--- src/rtl/snitch_sb_mp.sv ---
// Multi-port FPU register scoreboard: tracks in-flight destination addresses,
// grants free entries to push ports in order and answers RAW/WAW hazard queries.
module snitch_sb_mp #(
  parameter int unsigned AddrWidth    = 5,
  parameter int unsigned Depth        = 8,
  parameter int unsigned NumPush      = 2,
  parameter int unsigned NumPop       = 2,
  parameter int unsigned NumTestAddrs = 3,
  parameter bit          PushBypass   = 1'b0,
  parameter bit          PopBypass    = 1'b1
) (
  input  logic                              clk_i,
  input  logic                              rst_i,
  input  logic [NumPush*AddrWidth-1:0]      push_addr_i,
  input  logic [NumPush-1:0]                push_valid_i,
  output logic [NumPush-1:0]                push_ready_o,
  output logic [NumPush*Depth-1:0]          push_index_o,
  input  logic [NumPop*Depth-1:0]           pop_index_i,
  input  logic [NumPop-1:0]                 pop_valid_i,
  input  logic [NumTestAddrs*AddrWidth-1:0] test_addr_i,
  output logic [NumTestAddrs-1:0]           test_present_o,
  output logic [$clog2(Depth+1)-1:0]        usage_o,
  output logic                              full_o,
  output logic                              empty_o,
  output logic [2:0]                        err_o,
  input  logic                              err_clr_i
);
  localparam int unsigned UW = $clog2(Depth+1);

  logic [Depth-1:0]                occ_q, occ_d;
  logic [Depth-1:0][AddrWidth-1:0] addr_q, addr_d;
  logic [UW-1:0]                   usage_q, usage_d;
  logic [2:0]                      err_q, err_d;
  logic [NumPush-1:0][Depth-1:0]   grant;
  logic [NumPush-1:0]              accept;
  logic [Depth-1:0]                pop_mask, pop_eff, push_set;

  // Port p is served by the free entry whose rank equals the number of valid ports below p.
  always_comb begin
    logic [UW-1:0] free_cnt, below, seen;
    free_cnt     = '0;
    grant        = '0;
    push_ready_o = '0;
    for (int unsigned i = 0; i < Depth; i++) free_cnt = free_cnt + UW'(~occ_q[i]);
    for (int unsigned p = 0; p < NumPush; p++) begin
      below = '0;
      for (int unsigned q = 0; q < p; q++) below = below + UW'(push_valid_i[q]);
      seen = '0;
      for (int unsigned i = 0; i < Depth; i++) begin
        if (!occ_q[i]) begin
          if (seen == below) grant[p][i] = 1'b1;
          seen = seen + UW'(1);
        end
      end
      push_ready_o[p] = (free_cnt > below);
    end
  end

  assign push_index_o = grant;
  assign accept       = push_valid_i & push_ready_o;

  always_comb begin
    logic [UW-1:0] n_push, n_pop, n_occ;
    logic [2:0]    new_err;
    pop_mask = '0;
    push_set = '0;
    addr_d   = addr_q;
    n_push   = '0;
    n_pop    = '0;
    n_occ    = '0;
    for (int unsigned k = 0; k < NumPop; k++)
      if (pop_valid_i[k]) pop_mask = pop_mask | pop_index_i[k*Depth +: Depth];
    pop_eff = pop_mask & occ_q;
    for (int unsigned p = 0; p < NumPush; p++) begin
      if (accept[p]) begin
        push_set = push_set | grant[p];
        n_push   = n_push + UW'(1);
        for (int unsigned i = 0; i < Depth; i++)
          if (grant[p][i]) addr_d[i] = push_addr_i[p*AddrWidth +: AddrWidth];
      end
    end
    occ_d = (occ_q & ~pop_eff) | push_set;
    for (int unsigned i = 0; i < Depth; i++) begin
      n_pop = n_pop + UW'(pop_eff[i]);
      n_occ = n_occ + UW'(occ_q[i]);
    end
    usage_d = usage_q + n_push - n_pop;
    new_err = {usage_q != n_occ, |(push_valid_i & ~push_ready_o), |(pop_mask & ~occ_q)};
    err_d   = err_clr_i ? new_err : (err_q | new_err);
  end

  always_comb begin
    logic                 hit;
    logic [AddrWidth-1:0] ta;
    test_present_o = '0;
    for (int unsigned j = 0; j < NumTestAddrs; j++) begin
      hit = 1'b0;
      ta  = test_addr_i[j*AddrWidth +: AddrWidth];
      for (int unsigned i = 0; i < Depth; i++)
        if (occ_q[i] && (addr_q[i] == ta) && !(PopBypass && pop_eff[i])) hit = 1'b1;
      if (PushBypass) begin
        for (int unsigned p = 0; p < NumPush; p++)
          if (accept[p] && (push_addr_i[p*AddrWidth +: AddrWidth] == ta)) hit = 1'b1;
      end
      test_present_o[j] = hit;
    end
  end

  always_ff @(posedge clk_i or posedge rst_i) begin
    if (rst_i) begin
      occ_q   <= '0;
      addr_q  <= '0;
      usage_q <= '0;
      err_q   <= '0;
    end else begin
      occ_q   <= occ_d;
      addr_q  <= addr_d;
      usage_q <= usage_d;
      err_q   <= err_d;
    end
  end

  assign usage_o = usage_q;
  assign full_o  = (usage_q == UW'(Depth));
  assign empty_o = (usage_q == '0);
  assign err_o   = err_q;
endmodule

--- config.mk ---
export PLATFORM = asap7
export DESIGN_NAME = snitch_sb_mp
export DESIGN_NICKNAME = d
export VERILOG_FILES = /design/src/rtl/snitch_sb_mp.sv
export SDC_FILE = /design/constraint.sdc
export NUM_CORES = 1
export LEC_CHECK = 0
export BUFFER_PORTS_ARGS = -buffer_cell BUFx2_ASAP7_75t_R
export CORE_MARGIN = 3
export CORE_UTILIZATION = 30
export CORNER = TC
export CTS_CLUSTER_SIZE = 40
export DETAILED_ROUTE_END_ITERATION = 8
export GPL_TIMING_DRIVEN = 1
export PLACE_DENSITY = 0.48
export SKIP_LAST_GASP = 1
export SLEW_MARGIN = 20
export SYNTH_ARGS = -nofsm -noshare
export SYNTH_HDL_FRONTEND = slang
export SYNTH_SLANG_ARGS = --single-unit
--- constraint.sdc ---
# times in ps, capacitances in fF
create_clock -name clk_i -period 1910 [get_ports clk_i]
set_input_delay 95.5 -clock clk_i [delete_from_list [all_inputs] [get_ports clk_i]]
set_output_delay 95.5 -clock clk_i [all_outputs]
set_load 1 [all_outputs]
==> out/results.ini, run 1 <==
[run_status]
status = finished clean

[floorplanning]
chipWidth_microns = 22.95
start_util = 0.3098
die_y_microns = 22.95
io_pins = 78
die_area_sq_um = 526.9
num_rows = 61
coreArea_sq_um = 278.4

[synth]
synth_most_common_cell = XOR2x2
synthTopCellsByCount = XOR2x2, INVx1, DFFASRHQNx1
synthesis.area_sq_um = 86.24
synth_seq_cells = 55
synthCells = 643
synth_top_area_cell = DFFASRHQNx1
async_reset_ff_frac = 1.000
syn-mean-instance-area_sq_um = 0.1341
synth_area_leaders = DFFASRHQNx1, XOR2x2, AND3x1
yosysSeqAreaShare = 0.2418
synth_largest_type_area_fraction = 0.2418
ys_types = 41
ys_warn_count = 1
ys_dominant_reg_cell = DFFASRHQNx1

[drt]
vias = 6535
route.detailed.drc = 0
first_pass_iters = 4
avgViaCountPerCell = 7.590
avgRoutedWirePerCell_microns = 2.994
drtAntennaViolNets = 0
wirelength_microns = 2578
drt-initial-drc-count = 122

[sta]
fmax_ghz = 1.108
relSlewSlack = 0.4234
hold_viol = 0
tightest_slew_ps = 184.5
rsz0062_at_grt = no
period_minus_slack_ps = 902.4
final.setup.tns_ps = 0
finalHoldWorstSlack_ps = 37.35
skew_ps = 4.611
setup_violations = 0
report.final.slew_viol_count = 0
final.period_utilization = 0.4725

[clock_tree]
cts_resized = 0
cts_setup_buffers = 0
cts_buffers = 5
clk_path_buf_depth = 2
clk_latency_ps = 62
ctsHtreeMaxLevel = 2
root_buffer = BUFx4
hold_buffers = 0
numClockSinks = 55
cts_tree = built
cts.clk_slew.worst_paths_ps = 33

[global_route]
grt_overflow = 0
grt_pass1_wl_microns = 3733
grt_max_degree = 26
grt_use_total = 0.05693
grt_pass1_vias = 5941

[power]
p_seq_frac = 0.258
p_int_uw = 200.6
p_clk_frac = 0.056
power_frac_comb = 0.686
power_density_nw_per_um2 = 3616
p_sw_frac = 0.4207
ir_drop_v = 0.0008785
power.switching_uw = 145.7
p_leak_uw = 0.06684

[cells_and_area]
nets = 798
multi_input_area_sq_um = 59.17
synthToLayoutAreaGrowth_pct = 11.07
ff_latch_area_sq_um = 20.85
final_area_sq_um = 95.79
nFillCells = 1334
drive_gt1_frac = 0.4154
antennaDiodeCount = 0

[critical_path]
start_kind = register
crit_path_end_kind = register
crit_fanout = 22
arrival_ps = 951
cp.required_ps = 1958
critPathKind = reg -> reg

[placed_design]
portBuffers = 77
hpwl_microns = 2074
place_congestion = 0.5368
placed_area_sq_um = 94.92

[worst_hold_path]
hp-class = in -> async

[job]
maxCapViolCount = 0

==> routing by layer <==
| layer | track usage | up-vias | routed length [microns] |
|---|---|---|---|
| M7 | 0 | - | 0 |
| M6 | 0 | 0 | 0 |
| M5 | 0.01242 | 0 | 72 |
| M4 | 0.02592 | 41 | 275 |
| M3 | 0.1116 | 391 | 1209 |
| M2 | 0.1266 | 3791 | 1021 |
| M1 | - | 2312 | - |
==> worst paths after layout <==
kind,end,startpoint,slack [ps],cells after the start
min in group clk_i,err_o[1],err_clr_i,60,3
hold / removal,usage_o[3],rst_i,37,2
hold reg to reg,err_o[1],err_o[1],73,2
setup / recovery,usage_o[3],occ_q[1],1008,14
setup reg to reg,usage_o[3],occ_q[1],1008,14
max in group asynchronous,addr_q[29],rst_i,1775,4
==> per-stage QoR <==
step                cells  power [uW]    util  setup WS, ps
finish                861       346.4  0.3441          1008
global route          861       360.7  0.3441         973.1
CTS                   861       347.5  0.3441          1013
detailed placement    853       328.3  0.3410          1020
global placement      851       325.5  0.3389          1038
floorplan             697       300.1       -          1170
==> sequential cells by signal, summed over array words and instances, names as in the netlist <==
register / cells
addr_q: 40
err_o: 3
occ_q: 8
usage_o: 4
==> critical path, cell delays in order, from the launching register on <==
cell         delay, ps
DFFASRHQNx1        139
INVx1               71
FAx1                92
FAx1                68
FAx1                43
FAx1               103
AND2x2              51
AO21x1              54
INVx1               65
XNOR2x2             51
NAND3x1             22
FAx1                24
XNOR2x2             34
XNOR2x2             35
XNOR2x2             28
==> cell families after synthesis <==
logic type / synth area share
buffers and inverters: 0.07168
AO/OA/AOI/OAI: 0.1758
AND/OR/NAND/NOR: 0.2088
other: 0.0005072
adder cells (fa/ha/maj): 0.03297
XOR/XNOR: 0.2685
flip-flops: 0.2418
==> layout by cell type (no fill, tap or decap), types with 4 or more instances in the layout <==
master         n
OA211x2       16
AO22x1        11
OR3x1         19
AND3x1        42
AO32x1        15
XNOR2x2       16
AND4x1        33
AO221x1       10
FAx1          12
OR4x1          7
BUFx2         77
OA21x2        24
OA22x2         4
BUFx4          5
DFFASRHQNx1   55
NAND2x1       21
NOR3x1         4
AND2x2        20
TIEHIx1       55
NOR2x1        39
AOI21x1       11
XOR2x2       124
INVx1         58
AO21x1        26
==> area by class of cell <==
class                           count  share of cell area
Timing Repair Buffer               80             0.06560
Sequential cell                    55              0.2177
Clock buffer                        6            0.007154
Tap cell                          122             0.03714
Clock inverter                      2            0.001979
Inverter                           60             0.02770
Multi-Input combinational cell    481              0.6177
Tie cell                           55             0.02511
==> power groups by stage <==
stage	logic, uW	clock network [uW]	registers (uW)
after global placement	236	0	89.9
after global routing	249	20.6	91.0
final	238	19.2	89.5
after detailed placement	238	0	90.4
after CTS	238	19.7	89.3
after floorplan	222	0	78.1
(Power assumes the default switching activity.)
==> run 2: changes to the inputs <==
--- a/config.mk
+++ b/config.mk
@@ -5,6 +5,7 @@
 export SDC_FILE = /design/constraint.sdc
 export NUM_CORES = 1
 export LEC_CHECK = 0
+export ABC_AREA = 1
 export BUFFER_PORTS_ARGS = -buffer_cell BUFx2_ASAP7_75t_R
 export CORE_MARGIN = 3
 export CORE_UTILIZATION = 30
==> constraint.sdc (replaced) <==
# times in ps, capacitances in fF
create_clock -name clk_i -period 865 [get_ports clk_i]
set_input_delay 43.25 -clock clk_i [delete_from_list [all_inputs] [get_ports clk_i]]
set_output_delay 43.25 -clock clk_i [all_outputs]
set_load 1 [all_outputs]
==> out/results.ini, run 2 <==
[critical_path]
crit_fanout = 16
crit_top_cell = FAx1
arrival_ps = 791
crit_path_end_kind = register
critPathKind = reg -> reg
r2r_cells = 15
cp.required_ps = 914
crit_slowest_cell = DFFASRHQNx1
path_cells = INVx1 > FAx1 > FAx1 > FAx1 > FAx1 > AND2x2 > INVx1 > OR3x1 > AND2x2 > OAI21x1 > OR3x1 > FAx1 > XOR2x2 > XOR2x2 > XOR2x2
cpPeakStageDelay_ps = 107
start_kind = register

[clock_tree]
hold_buffers = 0
clk_latency_ps = 61
root_buffer = BUFx4
cts_tree = built
cts_resized = 0
numClockSinks = 55
cts.clk_slew.worst_paths_ps = 32
cts_buffers = 5
cts_setup_buffers = 0
ctsHtreeMaxLevel = 2
clk_path_buf_depth = 2

[power]
p_seq_frac = 0.230
power_density_nw_per_um2 = 8674
p_leak_uw = 0.06245
power.total_uw = 826.2
ir_drop_v = 0.002165
power_frac_comb = 0.725
power.switching_uw = 396.5
p_clk_frac = 0.045
p_int_uw = 429.6
p_sw_frac = 0.4799

[sta]
hold_viol = 0
report.final.slew_viol_count = 0
final.setup.tns_ps = 0
setup_violations = 0
skew_ps = 3.933
final.period_utilization = 0.8580
relSlewSlack = 0.3812
fmax_ghz = 1.347
rsz0062_at_grt = no
period_minus_slack_ps = 742.2
tightest_slew_ps = 198.0

[worst_hold_path]
hold_depth = 2
hp-class = in -> reg

[global_route]
busiest_layer = M2
grtUsagem4 = 0.02592
grt_use_total = 0.05484
grt_max_degree = 56
grt_pass1_vias = 5694
gr-usage-m3 = 0.09583
grt_overflow = 0
grt_pass1_wl_microns = 3600
grt_util_m2 = 0.1353

[synth]
synthesis.area_sq_um = 86.43
async_reset_ff_frac = 1.000
ys_types = 45
synth_most_common_cell = INVx1
ys_warn_count = 1
yosysSeqAreaShare = 0.2412
synthCells = 660
synth_seq_cells = 55
synth_area_leaders = DFFASRHQNx1, XNOR2x2, NAND2x1
synth_largest_type_area_fraction = 0.2412
synthTopCellsByCount = INVx1, XNOR2x2, DFFASRHQNx1
syn-mean-instance-area_sq_um = 0.1310
synth_top_area_cell = DFFASRHQNx1
ys_dominant_reg_cell = DFFASRHQNx1

[drt]
avgRoutedWirePerCell_microns = 2.781
vias = 6501
drtAntennaViolNets = 0
wirelength_microns = 2464
avgViaCountPerCell = 7.337
drt-initial-drc-count = 141
first_pass_iters = 4
route.detailed.drc = 0

[floorplanning]
io_pins = 78
chipWidth_microns = 22.97
die_y_microns = 22.97
start_util = 0.3105
num_rows = 61
coreArea_sq_um = 278.4
die_area_sq_um = 527.8

[cells_and_area]
final_cell_mix = INVx1, BUFx2, XNOR2x2
largest-register = addr_q
largest_reg_flops = 40
nets = 824
synthToLayoutAreaGrowth_pct = 10.21
antennaDiodeCount = 0
drive_gt1_frac = 0.3181
final_common_cell = INVx1

[job]
maxCapViolCount = 0

[placed_design]
place_congestion = 0.5357
portBuffers = 77
hpwl_microns = 1999

[run_status]
status = finished clean

-- run 2: worst paths after layout --
| path | startpoint | endpoint | slack [ps] |
|---|---|---|---|
| max | occ_q[0] | usage_o[3] | 123 |
| min | push_valid_i[1] | err_o[1] | 4 |
| max reg2reg | occ_q[0] | usage_o[3] | 123 |
| min reg2reg | addr_q[30] | addr_q[30] | 84 |
| max in group asynchronous | rst_i | occ_q[6] | 786 |
| min in group asynchronous | rst_i | usage_o[1] | 21 |
-- run 2: cell type report --
cell class | count | area [sq um]
flip-flops and latches | 55 | 20.85
clock inverters | 2 | 0.1604
fillers | 1400 | 183.1
inverters | 100 | 4.461
repair buffers | 79 | 5.788
tie cells | 55 | 2.406
well taps | 122 | 3.558
multi-input cells | 468 | 57.52
clock buffers | 5 | 0.5103
-- run 2: per-stage QoR --
step	utilization	cell area, sq um	worst slack (ps)	cells	hold slack (ps)
2_1_floorplan	-	88.79	164.2	714	48.88
3_3_place_gp	0.3398	94.58	134.6	879	75.25
3_5_place_dp	0.3398	94.58	122.6	879	75.03
4_1_cts	0.3422	95.25	120.8	886	0.8063
5_1_grt	0.3422	95.25	88.84	886	0.1247
6_report	0.3422	95.25	122.8	886	3.670
-- run 2: logic make-up after synthesis --
kind of cell	after synthesis	synth area share
adder cells (fa/ha/maj)	12	0.02834
other	1	0.0005061
XOR/XNOR	86	0.1599
flip-flops	55	0.2412
AND/OR/NAND/NOR	225	0.2640
buffers and inverters	136	0.09278
AO/OA/AOI/OAI	145	0.2132
-- run 2: per-layer routing --
metal | vias to the layer above | share of wire | wire [microns]
M4 | 38 | 0.11 | 273
M1 | 2379 | - | -
M6 | 0 | 0 | 0
M5 | 0 | 0.026 | 64
M2 | 3731 | 0.43 | 1068
M3 | 353 | 0.43 | 1057
M7 | - | 0 | 0
-- run 2: critical path, delay by kind of cell (launching register included) --
family                   cells  cell delay [ps]
AO/OA/AOI/OAI                1               18
XOR/XNOR                     3               92
adder cells (fa/ha/maj)      5              291
buffers and inverters        2               59
flip-flops                   1              107
AND/OR/NAND/NOR              4              161
-- run 2: power groups by stage --
stage                     clock network [uW]  logic [uW]  registers, uW
after floorplan                            0         561            166
after global placement                     0         603            194
after detailed placement                   0         601            193
after CTS                               38.2         604            190
after global routing                    40.2         632            195
final                                   37.0         599            190
==> run 3: changes to the inputs <==
--- a/config.mk
+++ b/config.mk
@@ -7,6 +7,7 @@
 export LEC_CHECK = 0
 export ABC_AREA = 1
 export BUFFER_PORTS_ARGS = -buffer_cell BUFx2_ASAP7_75t_R
+export CORE_ASPECT_RATIO = 1.5
 export CORE_MARGIN = 3
 export CORE_UTILIZATION = 30
 export CORNER = TC
==> out/results.ini, run 3 (synthesis results as in run 2) <==
[sta]
final.period_utilization = 0.8654
rsz0062_at_grt = no
setup_violations = 0
report.final.slew_viol_count = 0
final.setup.tns_ps = 0
tightest_slew_ps = 204.0
relSlewSlack = 0.3626
hold_viol = 0
layout_setup_ws_ps = 116.4
skew_ps = 7.602
fmax_ghz = 1.336
period_minus_slack_ps = 748.6

[power]
p_sw_frac = 0.4800
p_clk_frac = 0.051
p_seq_frac = 0.227
power_density_nw_per_um2 = 8583
p_int_uw = 431.0
power_frac_comb = 0.722
ir_drop_v = 0.001721
p_leak_uw = 0.06277
power.switching_uw = 398.0

[critical_path]
crit_fanout = 16
cp.required_ps = 920
cpPeakStageDelay_ps = 109
path_cells = INVx1 > FAx1 > FAx1 > FAx1 > FAx1 > AND2x2 > INVx1 > OR3x1 > AND2x2 > OAI21x1 > OR3x1 > FAx1 > XOR2x2 > XOR2x2 > XOR2x2
critPathKind = reg -> reg
crit_top_cell = FAx1
start_kind = register
crit_slowest_cell = DFFASRHQNx1
arrival_ps = 803
crit_path_end_kind = register

[floorplanning]
num_rows = 76
start_util = 0.3047
io_pins = 78
chipWidth_microns = 19.86
die_area_sq_um = 531.9
die_y_microns = 26.79
coreArea_sq_um = 283.7

[clock_tree]
cts_setup_buffers = 0
ctsHtreeMaxLevel = 2
clk_path_buf_depth = 2
cts_tree = built
numClockSinks = 55
root_buffer = BUFx4
cts.clk_slew.worst_paths_ps = 38
hold_buffers = 1
cts_buffers = 5
cts_resized = 0
clk_latency_ps = 65

[placed_design]
portBuffers = 77
pre_cts_slack_ps = 118.1
place_congestion = 0.5730
hpwl_microns = 2078

[global_route]
grt_max_degree = 56
grt_overflow = 0
grt_pass1_wl_microns = 3662
grt_pass1_vias = 5962
grt_use_total = 0.05616

[drt]
avgRoutedWirePerCell_microns = 2.704
wirelength_microns = 2482
drt-initial-drc-count = 81
drtAntennaViolNets = 0
avgViaCountPerCell = 6.938
vias = 6369
route.detailed.drc = 0
first_pass_iters = 4

[cells_and_area]
final_common_cell = INVx1
nFillCells = 1488
largest-register = addr_q
drive_gt1_frac = 0.3198
final_cell_mix = INVx1, BUFx2, XNOR2x2
largest_reg_flops = 40
antennaDiodeCount = 0
synthToLayoutAreaGrowth_pct = 11.76
nets = 825

[run_status]
status = finished clean

[worst_hold_path]
hp-class = in -> reg

[job]
maxCapViolCount = 0

[run 3: per-stage QoR]
step / hold WS [ps] / instances / util / cell area, sq um / total power, uW
5_1_grt: 8.092 / 918 / 0.3405 / 96.59 / 872.4
2_1_floorplan: 48.88 / 714 / - / 88.79 / 727.0
6_report: 12.49 / 918 / 0.3405 / 96.59 / 829.1
4_1_cts: 8.990 / 918 / 0.3405 / 96.59 / 837.0
3_5_place_dp: 74.60 / 909 / 0.3365 / 95.46 / 793.4
3_3_place_gp: 74.52 / 909 / 0.3365 / 95.46 / 793.6
[run 3: worst max-delay path, delay by kind of cell, from the launching register on]
| family | cells | cell delay, ps |
|---|---|---|
| adder cells (fa/ha/maj) | 5 | 295 |
| XOR/XNOR | 3 | 92 |
| AO/OA/AOI/OAI | 1 | 18 |
| buffers and inverters | 2 | 59 |
| AND/OR/NAND/NOR | 4 | 161 |
| flip-flops | 1 | 109 |
[run 3: power by group through the flow]
| stage | clock network [uW] | registers, uW | logic [uW] |
|---|---|---|---|
| global placement | 0 | 192 | 602 |
| detailed placement | 0 | 191 | 602 |
| CTS | 43.3 | 189 | 605 |
| floorplan | 0 | 166 | 561 |
| finish | 42.1 | 188 | 599 |
| global route | 45.6 | 193 | 633 |
[run 3: cell type report]
cell class | instances | area [sq um] | area share
multi-input cells | 468 | 57.52 | 0.5955
flip-flops and latches | 55 | 20.85 | 0.2158
repair buffers | 80 | 5.861 | 0.06068
inverters | 100 | 4.461 | 0.04619
well taps | 152 | 4.432 | 0.04589
tie cells | 55 | 2.406 | 0.02491
clock inverters | 3 | 0.5540 | 0.005736
clock buffers | 5 | 0.5103 | 0.005283
[run 3: final timing paths]
check | startpoint | endpoint | slack (ps) | cells after the start
max | occ_q[0] | usage_o[3] | 116 | 15
min | push_addr_i[5] | addr_q[30] | 12 | 3
max reg2reg | occ_q[0] | usage_o[3] | 116 | 15
min reg2reg | addr_q[30] | addr_q[30] | 82 | 1
max in group asynchronous | rst_i | occ_q[5] | 790 | 3
min in group asynchronous | rst_i | addr_q[36] | 17 | 3
[run 3: per-layer routing]
layer	routed length (microns)	part of all wire	GRT usage	up-vias
M1	-	-	-	2381
M2	925	0.37	0.1143	3716
M3	1286	0.52	0.1215	230
M4	184	0.074	0.01975	42
M5	86	0.035	0.01535	0
M6	0	0	0	0
M7	0	0	0	-
